[src/rtl/led_serial_enc.sv]
// Serial LED encoder: pulls words from an async FIFO read port and drives a
// single-wire SK6812/WS2812 style bitstream, MSB first. Supports in-band
// stream-reset commands, automatic frame termination and a one-word prefetch
// buffer so consecutive words are sent without a gap.
module led_serial_enc #(
    parameter int unsigned BITS_PER_WORD   = 32,
    parameter int unsigned T0H             = 16,
    parameter int unsigned T0L             = 74,
    parameter int unsigned T1H             = 45,
    parameter int unsigned T1L             = 45,
    parameter int unsigned RST_CLKS        = 7681,
    parameter int unsigned WORDS_PER_FRAME = 0,
    parameter int unsigned COUNTER_MAX     = 7800
) (
    input  logic                   clk,
    input  logic                   rst,
    input  logic                   in_rd_fifo_empty,
    input  logic [BITS_PER_WORD:0] in_rd_fifo_data,
    output logic                   out_rd_fifo_en,
    output logic                   out_sig,
    output logic                   out_busy,
    output logic                   out_underrun,
    output logic [15:0]            out_word_count
);

    localparam int unsigned CW = $clog2(COUNTER_MAX + 1);
    localparam int unsigned BW = (BITS_PER_WORD > 1) ? $clog2(BITS_PER_WORD) : 1;

    localparam logic [CW-1:0] T0H_END  = CW'(T0H - 1);
    localparam logic [CW-1:0] T0L_END  = CW'(T0L - 1);
    localparam logic [CW-1:0] T1H_END  = CW'(T1H - 1);
    localparam logic [CW-1:0] T1L_END  = CW'(T1L - 1);
    localparam logic [CW-1:0] RST_END  = CW'(RST_CLKS - 1);
    localparam logic [BW-1:0] LAST_IDX = BW'(BITS_PER_WORD - 1);
    localparam logic [15:0]   WPF      = 16'(WORDS_PER_FRAME);

    typedef enum logic [2:0] {
        StIdle,
        StFetch,
        StWait,
        StHigh,
        StLow,
        StRstLow
    } state_e;

    state_e                   state_q, state_d;
    logic [CW-1:0]            cnt_q, cnt_d;
    logic [BITS_PER_WORD-1:0] shift_q, shift_d;
    logic [BW-1:0]            bit_q, bit_d;
    logic [BITS_PER_WORD:0]   buf_q, buf_d;
    logic                     buf_valid_q, buf_valid_d;
    logic                     pf_req_q, pf_req_d;
    logic                     pf_cap_q, pf_cap_d;
    logic                     rd_en_q, rd_en_d;
    logic                     sig_q;
    logic                     busy_q;
    logic                     underrun_q, underrun_d;
    logic [15:0]              word_count_q, word_count_d;

    logic                     take_buf;
    logic [15:0]              wc_inc;
    logic                     cur_bit;
    logic [CW-1:0]            high_end;
    logic [CW-1:0]            low_end;
    logic                     underrun_armed;

    assign cur_bit  = shift_q[BITS_PER_WORD-1];
    assign high_end = cur_bit ? T1H_END : T0H_END;
    assign low_end  = cur_bit ? T1L_END : T0L_END;
    // A partial frame is only meaningful when frames have a fixed length.
    assign underrun_armed = (WORDS_PER_FRAME != 0) && (word_count_q != 16'd0) &&
                            (word_count_q < WPF);

    // Next-state, datapath and prefetch control.
    always_comb begin
        state_d      = state_q;
        cnt_d        = cnt_q;
        shift_d      = shift_q;
        bit_d        = bit_q;
        buf_d        = buf_q;
        buf_valid_d  = buf_valid_q;
        pf_req_d     = 1'b0;
        pf_cap_d     = pf_req_q;
        rd_en_d      = 1'b0;
        underrun_d   = 1'b0;
        word_count_d = word_count_q;
        take_buf     = 1'b0;
        wc_inc       = (word_count_q == 16'hFFFF) ? word_count_q : word_count_q + 16'd1;

        // Prefetched data is valid the clock after its read pulse.
        if (pf_cap_q) begin
            buf_d       = in_rd_fifo_data;
            buf_valid_d = 1'b1;
        end

        unique case (state_q)
            StIdle: begin
                cnt_d = '0;
                if (buf_valid_q) begin
                    take_buf = 1'b1;
                end else if (!pf_req_q && !pf_cap_q && !in_rd_fifo_empty) begin
                    state_d = StFetch;
                    rd_en_d = 1'b1;
                end else if (underrun_armed) begin
                    if (cnt_q == RST_END) begin
                        underrun_d   = 1'b1;
                        word_count_d = 16'd0;
                    end else begin
                        cnt_d = cnt_q + CW'(1);
                    end
                end
            end
            StFetch: begin
                state_d = StWait;
            end
            StWait: begin
                cnt_d = '0;
                if (in_rd_fifo_data[BITS_PER_WORD]) begin
                    state_d = StRstLow;
                end else begin
                    shift_d = in_rd_fifo_data[BITS_PER_WORD-1:0];
                    bit_d   = LAST_IDX;
                    state_d = StHigh;
                end
            end
            StHigh: begin
                if (cnt_q == high_end) begin
                    cnt_d   = '0;
                    state_d = StLow;
                end else begin
                    cnt_d = cnt_q + CW'(1);
                end
            end
            StLow: begin
                if (cnt_q == low_end) begin
                    cnt_d = '0;
                    if (bit_q != '0) begin
                        shift_d = shift_q << 1;
                        bit_d   = bit_q - BW'(1);
                        state_d = StHigh;
                    end else begin
                        word_count_d = wc_inc;
                        if ((WORDS_PER_FRAME != 0) && (wc_inc == WPF)) begin
                            state_d = StRstLow;
                        end else if (buf_valid_q) begin
                            take_buf = 1'b1;
                        end else begin
                            state_d = StIdle;
                        end
                    end
                end else begin
                    cnt_d = cnt_q + CW'(1);
                end
            end
            StRstLow: begin
                if (cnt_q == RST_END) begin
                    cnt_d        = '0;
                    word_count_d = 16'd0;
                    state_d      = StIdle;
                end else begin
                    cnt_d = cnt_q + CW'(1);
                end
            end
            default: begin
                state_d = StIdle;
            end
        endcase

        // Consume the prefetch buffer: a command goes straight to the reset low.
        if (take_buf) begin
            buf_valid_d = 1'b0;
            cnt_d       = '0;
            if (buf_q[BITS_PER_WORD]) begin
                state_d = StRstLow;
            end else begin
                shift_d = buf_q[BITS_PER_WORD-1:0];
                bit_d   = LAST_IDX;
                state_d = StHigh;
            end
        end

        // One outstanding prefetch at most; the buffer is never overwritten.
        if ((state_q == StHigh || state_q == StLow) && !buf_valid_q && !pf_req_q &&
            !pf_cap_q && !in_rd_fifo_empty) begin
            rd_en_d  = 1'b1;
            pf_req_d = 1'b1;
        end
    end

    // State and output registers; reset drops the line immediately.
    always_ff @(posedge clk or posedge rst) begin
        if (rst) begin
            state_q      <= StIdle;
            cnt_q        <= '0;
            shift_q      <= '0;
            bit_q        <= '0;
            buf_q        <= '0;
            buf_valid_q  <= 1'b0;
            pf_req_q     <= 1'b0;
            pf_cap_q     <= 1'b0;
            rd_en_q      <= 1'b0;
            sig_q        <= 1'b0;
            busy_q       <= 1'b0;
            underrun_q   <= 1'b0;
            word_count_q <= 16'd0;
        end else begin
            state_q      <= state_d;
            cnt_q        <= cnt_d;
            shift_q      <= shift_d;
            bit_q        <= bit_d;
            buf_q        <= buf_d;
            buf_valid_q  <= buf_valid_d;
            pf_req_q     <= pf_req_d;
            pf_cap_q     <= pf_cap_d;
            rd_en_q      <= rd_en_d;
            sig_q        <= (state_d == StHigh);
            busy_q       <= (state_d != StIdle);
            underrun_q   <= underrun_d;
            word_count_q <= word_count_d;
        end
    end

    assign out_rd_fifo_en = rd_en_q;
    assign out_sig        = sig_q;
    assign out_busy       = busy_q;
    assign out_underrun   = underrun_q;
    assign out_word_count = word_count_q;

endmodule

[config.mk]
export PLATFORM = ihp-sg13g2
export DESIGN_NAME = led_serial_enc
export DESIGN_NICKNAME = d
export VERILOG_FILES = /design/src/rtl/led_serial_enc.sv
export SDC_FILE = /design/constraint.sdc
export NUM_CORES = 1
export LEC_CHECK = 0
export ABC_AREA = 1
export CELL_PAD_IN_SITES_DETAIL_PLACEMENT = 1
export CELL_PAD_IN_SITES_GLOBAL_PLACEMENT = 2
export CORE_ASPECT_RATIO = 1.4
export CORE_MARGIN = 25
export CORE_UTILIZATION = 44
export DETAILED_ROUTE_END_ITERATION = 10
export DONT_BUFFER_PORTS = 1
export PLACE_DENSITY_LB_ADDON = 0.1
export SYNTH_ARGS = -nofsm -noshare
export SYNTH_HDL_FRONTEND = slang
export SYNTH_SLANG_ARGS = --single-unit
[constraint.sdc]
create_clock -name clk -period 5.7 [get_ports clk]
set_input_delay 0 -clock clk [delete_from_list [all_inputs] [get_ports clk]]
set_output_delay 0 -clock clk [all_outputs]
set_load 0.01 [all_outputs]
Yosys cells after proc, flatten, opt, wreduce, memory -nomap -nowiden
Cells that the tools add are included.
{ "classes": {"n_reduce_logical": 19, "multipliers": 0, "n_eq_ne": 14, "shifts": 0, "n_div": 0, "magnitude_cmp": 0, "bitwise": 0, "mux": 46, "n_addsub": 3} }
{ "op_table": {"columns": ["operator", "count"], "rows": [
  ["32-bit 2-to-1 mux", 5],
  ["16-bit 2-to-1 mux", 4],
  ["32-bit case mux with 2 select lines", 1],
  ["13-bit 2-to-1 mux", 4],
  ["13-bit case mux with 4 select lines", 1],
  ["16-bit case mux with 2 select lines", 1],
  ["3-bit 2-to-1 mux", 10],
  ["5-bit 2-to-1 mux", 5],
  ["3-bit case mux with 6 select lines", 1],
  ["16-bit by 1-bit adder with 16-bit output, second input constant", 1],
  ["16-bit == test, second input constant", 1],
  ["13-bit by 1-bit adder with 13-bit output, second input constant", 1],
  ["13-bit == test, second input constant", 1],
  ["13-bit by 6-bit == test with 1-bit output", 1],
  ["13-bit by 7-bit == test with 1-bit output", 1],
  ["1-bit 2-to-1 mux", 10],
  ["5-bit case mux with 2 select lines", 1],
  ["5-bit nonzero test", 2],
  ["3-bit by 2-bit == test with 1-bit output, second input constant", 3],
  ["2-bit != test, second input constant", 4],
  ["7-bit 2-to-1 mux", 1],
  ["3-bit == test, second input constant", 2],
  ["1-bit logical AND", 6],
  ["6-bit 2-to-1 mux", 1],
  ["10 further kinds", 14]
]} }
{ "totals": {"output_inout_bits": 20, "word_cells": 94, "ram_bits": 0, "reg_bits": 108, "in_bits": 36, "latch_bits": 0, "romBits": 0, "n_memories": 0} }

Longest topological paths before layout
Gate-level depths: netlist of run 1.
{ "logic_depth": {"ltp_word": 8, "depth_mapped": 15} }

Worst setup path after synthesis of run 1
OpenSTA, ideal clock, no wires.
{ "synth_timing": {"kind": "flip-flop to flip-flop", "startpoint": "register word_count_q[0], in the netlist out_word_count[0]", "endpoint": "register word_count_q[0], in the netlist out_word_count[0]", "t_arrival_ns": 1.572, "period_less_slack_ns": 1.690, "setup_ns": 0.118, "slack_ns": 4.010, "path_buffers": 1, "required_ns": 5.582, "path_stages_with_launch": 14, "cell_sequence": "dfrbpq_1 nand2_2 nor3_2 nand4_1 nor3_2 nand4_1 nor3_2 nand3_1 nand2_1 nand2_2 nand2_2 buf_8 nand2_2 nand2_1"} }
{ "synth_via": {"elab_chain_cells": 5, "elab_cells_between_ends": 8, "cone_classes": "add/sub (1); eq/ne (2); mux (4); reduce/logical (1)"} }
{ "synth_rtl": {"columns": ["item", "line_no", "text"], "rows": [
  ["from (decl)", "58", "logic [15:0] word_count_q, word_count_d;"],
  ["from (signal assigned)", "219", "word_count_q <= word_count_d;"],
  ["16-bit by 1-bit adder with 16-bit output", "88", "wc_inc = (word_count_q == 16'hFFFF) ? word_count_q : word_count_q + 16'd1;"],
  ["16-bit 2-to-1 mux", "88", null],
  ["16-bit 2-to-1 mux", "137", "if (bit_q != '0) begin"],
  ["16-bit 2-to-1 mux", "135", "if (cnt_q == low_end) begin"],
  ["16-bit case mux with 2 select lines", "96", "unique case (state_q)"]
]} }
Several ways; a longest one is shown, not always the timed one. The select of a mux whose other input is x is not followed.
A chain may end at the register's enable or synchronous reset.

Final worst setup path of run 1
{ "layout_timing": {"startpoint": "register cnt_q[6]", "endpoint": "register shift_q[21]"} }
{ "layout_via": {"elab_chain_cells": 5, "elab_cells_between_ends": 7, "cone_classes": "eq/ne (1); mux (6)"} }
{ "layout_rtl": {"columns": ["item", "line_no", "text"], "rows": [
  ["from (decl)", "47", "logic [CW-1:0] cnt_q, cnt_d;"],
  ["from (signal assigned)", "208", "cnt_q <= cnt_d;"],
  ["13-bit by 7-bit == test with 1-bit output *", "135", null],
  ["32-bit 2-to-1 mux", "135", null],
  ["32-bit case mux with 2 select lines", "96", null],
  ["32-bit 2-to-1 mux", "173", "if (buf_q[BITS_PER_WORD]) begin"],
  ["32-bit 2-to-1 mux *", "170", "if (take_buf) begin"],
  ["via shift_d[21]", "48", "logic [BITS_PER_WORD-1:0] shift_q, shift_d;"],
  ["to (signal assigned)", "209", "shift_q <= shift_d;"],
  ["to (decl)", "48", null]
]} }
The timed path passes the listed nets; every way through them passes the cells marked *.

==> results.txt, run 1 <==
----------------------------------------------------
[STA]
  Final setup skew ... 0.0107 ns
  Highest achievable clock rate ... 480 MHz
  Total count of hold-check failures in the final report ... 0
  Total negative setup slack ... 0 ns
  # setup viols final ... 0
  Slew at the pin closest to its max-slew limit ... 0.397 ns
  Max Transition Viols Final ... 0
  Number of max-fanout violations in the final report ... 1
  Fin crit share ... 36.5%
  Worst slew margin relative to its limit ... 84.2%
  Shortest period the worst path allows ... 2.08 ns
  RSZ-0062 raised after global routing ... false

[Clock network]
  Clock latency on the worst-skew pair ... 0.30 ns
  Buffer cell driving the clock tree root ... buf_8
  Number of buffers created by CTS ... 17
  CTS resizes ... 0
  Clock-pin slew of the registers on the worst-case setup and hold paths ... 0.03 ns
  CTS tree ... done
  Number of clock sinks ... 108
  Buffers from clock root to sink, at most ... 2
  Total setup buffers inserted after CTS ... 0
  Number of levels the H-tree was split into ... 4

[Critical path]
  Worst-path cell with the longest stage delay ... buf_1
  Number of cells on the critical path ... 15
  Worst endpoint data arrival time ... 2.26 ns
  Worst Path Buf+Inv ... 6
  Setup CP Type ... register to register
  Startpoint kind of the worst setup timing path ... register
  CP Max Fanout ... 8
  Nature of the critical path endpoint ... register
  Max incr delay on CP ... 0.21 ns
  Cell-by-cell trace of the critical path ... inv_1 -> o21ai_1 -> inv_1 -> nor4_1 -> nand2_1 -> nor2_1 -> inv_1 -> o21ai_1 -> nand2_1 -> nor2_1 -> buf_1 -> buf_1 -> buf_1 -> a21o_1 -> o21ai_1
  Data required, critical path ... 5.88 ns
  Family with the most delay on the worst path ... buffers and inverters
  Worst R2R Setup Slack ... 3.62 ns
  Reg2reg start ... cnt_q[6]
  Endpoint of the most critical register-to-register path ... shift_q[21]
  Worst Reg-to-Reg Cells ... 15

[Global route]
  Number of global-route vias before repair ... between 4k and 5k
  Global-route total usage across every layer ... 7.00%
  Gr ovfl total ... 0
  Wire length of the first global-routing pass ... 32600 um
  Largest net degree at the start of global routing ... 17
  Antenna violations before repair ... 0

[Routing]
  Wirelength, routed ... 20500 um
  Final antenna-violating net count ... 0
  DR iter-0 viols ... 199
  Avg Vias per Cell ... just over 6
  WL Metal2 ... 12400 um
  Sum of Metal4 wire segment lengths after detailed routing ... 222 um
  Drt pass-1 iters ... 4
  Total DRC errors in the routed layout ... 0
  Final routed wire length divided by cell count ... 27.6 um
  Vias after detailed routing ... 4576
  Metal3 wire length ... 7900 um

[Synth]
  Sequential fraction of the synthesis area ... 53.5%
  Synthesis Warnings ... 1
  Yosys top cell area share ... 53.5%
  Cell area after synthesis ... around 10000 um2
  Biggest area contributors in the synthesized netlist ... dfrbpq_1 53%, nand2_1 8.5%, o21ai_1 7.4%
  Yosys top cell by area ... dfrbpq_1
  Post-synthesis sequential element count ... 108
  Top_reg_cell synth ... dfrbpq_1
  Post-synth net total ... a little under 700
  Number of distinct standard cells referenced by the synthesized netlist ... 23
  Synth Instances ... 660
  Average size of a mapped cell ... 15.0 um2

[Layout]
  Top library cells by usage in the layout, fill and taps aside ... 116 x nand2_1, 108 x dfrbpq_1, 99 x inv_1
  Share of cells above drive strength 1 ... 4.72%
  Finished Cell Area ... 11400 um2
  Count of placed standard cells in the final layout, fillers left out ... 742
  Antenna cells ... 0
  Net total in the final layout ... 776
  Growth of design area from synthesis to finish ... 15.3%
  Number of fill cells ... roughly 1.5k
  Commonest non-fill, non-tap cell in the layout ... nand2_1

[Hold path]
  Hold path depth ... 3
  Worst hold start ... in_rd_fifo_data[20]
  Worst hold endpoint ... buf_q[20]
  Worst hold path type ... input port to register

[Place]
  Post-Place Cells ... slightly below 700
  Port bufs ... 0
  Placed standard-cell area ... 10100 um2
  Detailed placement HPWL ... between 15000 and 20000 um
  RD Place Congestion ... 0.494

[Die]
  I/O pin count ... 56
  Number of well-tap cells placed ... 0
  Starting utilization of the core area ... 45.1%
  Die footprint ... roughly 40000 um2
  Die extent in x ... 177 um
  Core footprint ... 22000 um2
  Number of rows in the core area ... 46
  Vertical die dimension ... between 200 and 250 um

[Power]
  Worst VDD drop ... 6.52 mV
  Power Density ... 233 nW/um2
  Power consumption ... 2.66 mW
  Leakage ... 657 nW

[Run status]
  Run status ... finished, violations left
  Violated checks ... max-fanout violations

[Flow run]
  Max-cap violation count ... 0

----------------------------------------------------
-- through the flow --
| step | util (%) | worst slack (ns) | hold WS (ns) |
|---|---|---|---|
| floorplan | - | 3.64 | 0.0956 |
| detailed placement | 45.8 | 3.63 | 0.107 |
| global placement | 45.8 | 3.65 | 0.102 |
| finish | 52.0 | 3.62 | 0.199 |
| global route | 52.0 | 3.34 | 0.187 |
| CTS | 52.0 | 3.61 | 0.187 |
-- synth_stat cells (2+ instances only) --
cell type  instances
nand2_2           13
a21o_1            30
nor3_2             4
nand3_1           24
a22oi_1           34
nand2_1          116
o21ai_1           81
xnor2_1            3
buf_2              3
a21oi_1           17
dfrbpq_1         108
nor3_1            29
mux2_1             2
nand4_1            6
nor4_1             6
inv_1             95
buf_1             30
nor2_1            54
-- worst max path at each step --
| stage | from | end |
|---|---|---|
| after CTS | cnt_q[6] | shift_q[9] |
| after global routing | cnt_q[6] | shift_q[11] |
| after global placement | cnt_q[6] | shift_q[23] |
| after detailed placement | cnt_q[6] | shift_q[21] |
| after floorplan | rst | bit_q[0] |
| final | cnt_q[6] | shift_q[21] |
-- cells by family (layout without fill, tap and decap cells) --
family	count (synthesis)	in the layout	synth area share (%)
other	1	1	0.0734
DFF	108	108	53.5
buffers and inverters	129	211	7.94
AOI/OAI and AO/OA	163	163	16.7
and+or+nand+nor	254	254	21.0
muxes	2	2	0.367
xor gates and xnor gates	3	3	0.440
-- state kept, by name, summed over array words and instances, names as in the netlist, 3 cells and up --
name	cells
out_word_count	16
shift_q	32
state_q	3
bit_q	5
buf_q	33
cnt_q	13
-- cell type report --
type / count / area, um2 / share of cell area [%]
clock buffers: 17 / 749 / 6.57
inverters: 95 / 517 / 4.53
multi-input cells: 422 / 3810 / 33.4
flip-flops and latches: 108 / 5290 / 46.4
repair buffers: 95 / 1010 / 8.83
tie cells: 1 / 7.26 / 0.0636
clock inverters: 4 / 21.8 / 0.191
-- per-layer routing --
metal / share of wire (%) / up-vias / global-route usage [%]
Metal1: - / 2420 / -
Metal2: 60 / 2112 / 19.3
Metal3: 39 / 44 / 9.78
Metal4: 1.1 / 0 / 0.0334
Metal5: 0 / - / 0
-- power by group --
part	switching, mW	total, mW	internal (mW)
combinational	0.344	0.554	0.210
sequential	0.0775	1.47	1.39
clock	0.218	0.640	0.422
total	0.639	2.66	2.02
-- worst reg2reg max path: stages (launching register included) --
cell and delay, ns:
dfrbpq_1 0.20, inv_1 0.09, o21ai_1 0.11, inv_1 0.06
nor4_1 0.13, nand2_1 0.14, nor2_1 0.12, inv_1 0.06
o21ai_1 0.09, nand2_1 0.10, nor2_1 0.10, buf_1 0.19
buf_1 0.20, buf_1 0.21, a21o_1 0.12, o21ai_1 0.05
-- timing repair --
action,in CTS,in global routing
endpoints found under the hold margin,74,0
hold buffers,35,0
endpoints found under the setup margin,0,0
No activity file was read; power rests on OpenSTA's default activity.
==> run 2, diff against run 1 <==
--- a/config.mk
+++ b/config.mk
@@ -10,7 +10,7 @@
 export CELL_PAD_IN_SITES_GLOBAL_PLACEMENT = 2
 export CORE_ASPECT_RATIO = 1.4
 export CORE_MARGIN = 25
-export CORE_UTILIZATION = 44
+export CORE_UTILIZATION = 37
 export DETAILED_ROUTE_END_ITERATION = 10
 export DONT_BUFFER_PORTS = 1
 export PLACE_DENSITY_LB_ADDON = 0.1
==> constraint.sdc (replaced) <==
create_clock -name clk -period 1.9 [get_ports clk]
set_input_delay 0 -clock clk [delete_from_list [all_inputs] [get_ports clk]]
set_output_delay 0 -clock clk [all_outputs]
set_load 0.01 [all_outputs]
==> run 2 against run 1 <==
  * Final cell count grew 3.9%
  * Critical path type unchanged
  * The flow still finishes with violations (max-fanout violations)
  * Sequential power rose to 3.0 times the previous value
  * Worst hold slack got worse by 0.10 ns
  * Non-clock buffer count increased by 29
  * Largest cell class unchanged
  * Largest power group unchanged
==> results.txt, run 2 (synthesis results as in run 1) <==
----------------------------------------------------
[Critical path]
  Max incr delay on CP ... 0.19 ns
  Reg2reg start ... out_word_count[0]
  Worst endpoint data arrival time ... 1.86 ns
  Worst Reg-to-Reg Cells ... 13
  Worst R2R Setup Slack ... approximately 0.21 ns
  Cell-by-cell trace of the critical path ... nand2_2 -> nor3_2 -> nand4_1 -> nor3_2 -> nand4_1 -> nor3_2 -> nand3_1 -> nand2_1 -> nand2_2 -> nand2_2 -> buf_1 -> nand2_2 -> nand2_1
  Worst Path Buf+Inv ... 1
  Family with the most delay on the worst path ... simple AND/OR/NAND/NOR gates
  CP Max Fanout ... 4
  Worst-path cell with the longest stage delay ... dfrbpq_1
  Data required, critical path ... roughly 2.1 ns
  Endpoint of the most critical register-to-register path ... out_word_count[6]
  Setup CP Type ... register to register
  Nature of the critical path endpoint ... register
  Most used cell along the critical path ... nand2_2
  Startpoint kind of the worst setup timing path ... register

[Run status]
  Violated checks ... max-fanout violations
  Run status ... finished, violations left

[Die]
  Core footprint ... about 26000 um2
  I/O pin count ... 56
  Starting utilization of the core area ... 38.0%
  Vertical die dimension ... about 240 um
  Die footprint ... 45800 um2
  Die extent in x ... 188 um
  Number of well-tap cells placed ... 0
  Number of rows in the core area ... 50

[Power]
  Sw frac ... 23.8%
  Power Internal ... 6.12 mW
  Worst VDD drop ... 22.9 mV
  Clock power frac ... 24.1%
  Power Density ... 686 nW/um2
  Power consumption ... roughly 8.0 mW
  Register share of total power ... approximately 55%
  Switching power summed over all nets ... 1.91 mW
  Leakage ... 890 nW
  Portion of total power attributed to combinational logic ... 21.2%

[Clock network]
  Buffers from clock root to sink, at most ... 2
  CTS tree ... done
  Clock latency on the worst-skew pair ... about 0.29 ns
  Number of buffers created by CTS ... 17
  Clock-pin slew of the registers on the worst-case setup and hold paths ... about 0.030 ns
  Number of clock sinks ... 108
  Number of levels the H-tree was split into ... 4
  Buffer cell driving the clock tree root ... buf_8

[Global route]
  Global-route total usage across every layer ... under 10%
  Number of global-route vias before repair ... about 5.1k
  Antenna violations before repair ... 0
  Largest net degree at the start of global routing ... 17
  Wire length of the first global-routing pass ... between 30000 and 40000 um
  Gr ovfl total ... 0

[Place]
  Setup Slack @ Placement ... -0.0617 ns
  Post-Place Cells ... 709
  Detailed placement HPWL ... 16600 um
  Port bufs ... 0
  RD Place Congestion ... approximately 0.48

[STA]
  Total negative setup slack ... 0 ns
  # setup viols final ... 0
  Number of max-fanout violations in the final report ... 1
  Fin crit share ... 88.8%
  Highest achievable clock rate ... 593 MHz
  Slew at the pin closest to its max-slew limit ... 0.279 ns
  RSZ-0062 raised after global routing ... false
  Total count of hold-check failures in the final report ... 0
  Setup slack of the critical path after layout ... 0.214 ns
  Max Transition Viols Final ... 0
  Worst slew margin relative to its limit ... 88.9%
  Final setup skew ... 0.00402 ns
  Shortest period the worst path allows ... 1.69 ns

[Layout]
  Antenna cells ... 0
  Count of placed standard cells in the final layout, fillers left out ... 771
  Commonest non-fill, non-tap cell in the layout ... nand2_1
  Largest register FFs ... 33
  Most flop-heavy register ... buf_q
  Growth of design area from synthesis to finish ... 18.4%
  Top library cells by usage in the layout, fill and taps aside ... 114 x nand2_1, 108 x dfrbpq_1, 97 x inv_1
  Share of cells above drive strength 1 ... 8.30%
  Net total in the final layout ... around 810

[Hold path]
  Worst hold start ... in_rd_fifo_data[32]
  Hold path depth ... 4
  Worst hold endpoint ... bit_q[4]
  Worst hold path type ... input port to register

[Routing]
  DR iter-0 viols ... approximately 190
  Wirelength, routed ... 21300 um
  Final antenna-violating net count ... 0
  Drt pass-1 iters ... 4
  Final routed wire length divided by cell count ... approximately 28 um
  Avg Vias per Cell ... 6.11
  Total DRC errors in the routed layout ... 0
  Vias after detailed routing ... 4714

[Flow run]
  Max-cap violation count ... 0

----------------------------------------------------
run 2: cell count changes in the layout (fill, tap and decap cells not counted), sizes merged:
cell,change
buf,+29
run 2: area by class of cell:
cell class,instances,area [um2]
repair buffers,124,1270
flip-flops and latches,108,5290
fillers,1799,14300
inverters,95,521
clock buffers,17,749
clock inverters,4,21.8
tie cells,1,7.26
multi-input cells,422,3850
run 2: power groups by stage:
stage | clock (mW) | sequential [mW] | combinational (mW)
final | 1.93 | 4.40 | 1.70
after global routing | 2.06 | 4.45 | 1.95
after CTS | 1.98 | 4.40 | 1.70
after detailed placement | 0 | 4.43 | 1.64
after global placement | 0 | 4.42 | 1.60
after floorplan | 0 | 4.35 | 1.22
run 2: metrics by stage:
stage	instance area, um2	hold slack, ns	utilization (%)
final	11700	0.0980	45.0
after global routing	11700	0.154	45.0
after CTS	11600	0.110	44.6
after detailed placement	10300	0.105	39.4
after global placement	10300	0.100	39.4
after floorplan	9900	0.0956	-
run 2: worst max path at each step:
stage | slack [ns] | endpoint | depth (start not counted) | from
global route | 0.02 | shift_q[20] | 14 | bit_q[0]
finish | 0.21 | out_word_count[6] | 13 | out_word_count[0]
global placement | -0.009 | shift_q[23] | 14 | cnt_q[0]
detailed placement | -0.06 | shift_q[20] | 14 | cnt_q[6]
CTS | -0.004 | shift_q[19] | 14 | cnt_q[6]
floorplan | 0.21 | out_word_count[0] | 13 | out_word_count[0]
run 2: tightest hold or removal path: stages:
cell and delay, ns:
nor2_1 0.03, buf_1 0.16, inv_1 0.08, nand3_1 0.08
run 2: repair_timing:
item,CTS,global route
setup buffers,0,6
setup endpoints to repair,28,56
pin swaps,0,3
resized for setup,2,15
hold endpoints to repair,71,0
hold buffers,35,0
run 2: metal layers:
| metal | wire (um) | track usage, % |
|---|---|---|
| Metal4 | 215 | 0.0489 |
| Metal3 | 8530 | 9.15 |
| Metal2 | 12500 | 17.2 |
| Metal5 | 0 | 0 |
==> run 3, diff against run 2 <==
--- a/config.mk
+++ b/config.mk
@@ -14,6 +14,7 @@
 export DETAILED_ROUTE_END_ITERATION = 10
 export DONT_BUFFER_PORTS = 1
 export PLACE_DENSITY_LB_ADDON = 0.1
+export REMOVE_ABC_BUFFERS = 1
 export SYNTH_ARGS = -nofsm -noshare
 export SYNTH_HDL_FRONTEND = slang
 export SYNTH_SLANG_ARGS = --single-unit
==> run 3 against run 2 <==
  * Largest power group unchanged
  * Sequential share of layout area fell by 0.36 points
  * Register-to-register slack lost 0.09 ns
  * Fmax is 5.1% lower
  * The run still ends with max-fanout violations unresolved
==> results.txt, run 3 (synthesis results as in run 1) <==
----------------------------------------------------
[Run status]
  Run status ... finished, violations left
  Violated checks ... max-fanout violations

[Die]
  Core footprint ... approximately 26000 um2
  Starting utilization of the core area ... 38.0%
  Die extent in x ... 188 um
  Number of rows in the core area ... 50
  Number of well-tap cells placed ... 0
  Die footprint ... 45800 um2
  I/O pin count ... 56
  Vertical die dimension ... 243 um

[Clock network]
  CTS tree ... done
  Buffers from clock root to sink, at most ... 2
  Number of buffers created by CTS ... 17
  Number of clock sinks ... roughly 110
  Clock-pin slew of the registers on the worst-case setup and hold paths ... 0.03 ns
  Clock latency on the worst-skew pair ... ~0.3 ns
  Number of levels the H-tree was split into ... 4
  Buffer cell driving the clock tree root ... buf_8

[STA]
  # setup viols final ... 0
  Max Transition Viols Final ... 0
  Slew at the pin closest to its max-slew limit ... 0.259 ns
  Shortest period the worst path allows ... 1.78 ns
  Total count of hold-check failures in the final report ... 0
  Highest achievable clock rate ... 563 MHz
  Fin crit share ... 93.6%
  Final setup skew ... 0.00331 ns
  Number of max-fanout violations in the final report ... 1
  Worst slew margin relative to its limit ... roughly 90%

[Layout]
  Area used by multi-input combinational logic ... around 3800 um2
  Post-route core utilization ... approximately 45%
  Combined flip-flop and latch cell area ... between 5000 and 6000 um2
  Finished Cell Area ... 11800 um2
  Largest register FFs ... 33
  Top library cells by usage in the layout, fill and taps aside ... 114 x nand2_1, 108 x dfrbpq_1, 99 x inv_1
  Share of cells above drive strength 1 ... under 10%
  Antenna cells ... 0
  Most flop-heavy register ... buf_q
  Net total in the final layout ... between 800 and 900
  Number of fill cells ... 1795
  Commonest non-fill, non-tap cell in the layout ... nand2_1
  Growth of design area from synthesis to finish ... 19.3%

[Critical path]
  Data required, critical path ... 2.08 ns
  Endpoint of the most critical register-to-register path ... out_word_count[7]
  Startpoint kind of the worst setup timing path ... register
  Worst-path cell with the longest stage delay ... dfrbpq_1
  Family with the most delay on the worst path ... buffers and inverters
  Max incr delay on CP ... 0.19 ns
  Worst Reg-to-Reg Cells ... 18
  Cell-by-cell trace of the critical path ... nand2_2 -> nor3_2 -> nand4_1 -> buf_1 -> buf_1 -> buf_1 -> buf_1 -> buf_1 -> buf_1 -> buf_1 -> buf_1 -> buf_1 -> buf_1 -> inv_1 -> nor2_1 -> nor3_1 -> nand3_1 -> nand2_1
  Reg2reg start ... out_word_count[0]
  Worst R2R Setup Slack ... 0.12 ns
  Setup CP Type ... register to register
  Most used cell along the critical path ... buf_1
  Worst endpoint data arrival time ... 1.96 ns
  Worst Path Buf+Inv ... 11
  Nature of the critical path endpoint ... register
  CP Max Fanout ... 4

[Global route]
  Largest net degree at the start of global routing ... 17
  Antenna violations before repair ... 0
  Global-route total usage across every layer ... 6.32%
  Number of global-route vias before repair ... roughly 5.0k
  Gr ovfl total ... 0
  Wire length of the first global-routing pass ... approximately 33000 um

[Place]
  RD Place Congestion ... 0.470
  Placed standard-cell area ... 10300 um2
  Detailed placement HPWL ... 16500 um
  Port bufs ... 0

[Routing]
  Drt pass-1 iters ... 4
  Final routed wire length divided by cell count ... approximately 27 um
  Total DRC errors in the routed layout ... 0
  Wirelength, routed ... 21300 um
  Vias after detailed routing ... 4684
  DR iter-0 viols ... 186
  Avg Vias per Cell ... between 6 and 7
  Final antenna-violating net count ... 0

[Power]
  Worst VDD drop ... ~8.3 mV
  Leakage ... 887 nW
  Power Density ... 685 nW/um2

[Hold path]
  Worst hold path type ... input port to asynchronous set/reset pin

[Flow run]
  Max-cap violation count ... 0

----------------------------------------------------
run 3: changes by cell type in the layout (fill, tap and decap cells not counted), sizes merged:
| cell | before | now |
|---|---|---|
| buf | 106 | 115 |
| dlygate4sd3 | 35 | 34 |
run 3: area by class of cell:
class                   count  share of cell area, %
clock inverters             4                  0.184
clock buffers              17                   6.35
repair buffers            132                   11.6
flip-flops and latches    108                   44.8
multi-input cells         422                   32.6
inverters                  95                   4.38
tie cells                   1                 0.0615
run 3: layer usage:
metal / vias to the layer above / global-route usage, % / routed length (um)
Metal4: 2 / 0.0489 / 275
Metal1: 2504 / - / -
Metal3: 34 / 8.62 / 8360
Metal2: 2144 / 17.7 / 12600
Metal5: - / 0 / 14
run 3: worst max path at each step:
stage / start / end / slack (ns) / depth (start not counted)
5_1_grt: out_word_count[0] / out_word_count[7] / -0.03 / 18
3_3_place_gp: cnt_q[0] / shift_q[14] / 0.13 / 15
3_5_place_dp: out_word_count[0] / out_word_count[13] / 0.08 / 13
2_1_floorplan: cnt_q[0] / shift_q[10] / -0.56 / 12
6_report: out_word_count[0] / out_word_count[7] / 0.12 / 18
4_1_cts: out_word_count[0] / out_word_count[13] / 0.06 / 13
run 3: stage by stage:
step	total power [mW]	hold WS (ns)	setup TNS (ns)	setup WS, ns	std cells
2_1_floorplan	5.52	0.0956	-39.00	-0.563	626
3_3_place_gp	6.06	0.100	0	0.129	706
3_5_place_dp	6.11	0.103	0	0.0777	706
4_1_cts	8.14	0.0591	0	0.0623	761
5_1_grt	8.50	0.0769	-0.128	-0.0334	779
6_report	8.08	0.0529	0	0.122	779
run 3: power by group:
group | switching (mW) | internal [mW] | total, mW
combinational | 1.04 | 0.695 | 1.73
sequential | 0.232 | 4.17 | 4.40
clock | 0.678 | 1.27 | 1.95
run 3: repair_timing:
item                                    4_1_cts  5_1_grt
endpoints found under the setup margin        0       51
endpoints found under the hold margin        68        0
hold buffers                                 34        0
setup buffers                                 0       18
gates resized for setup                       0       11
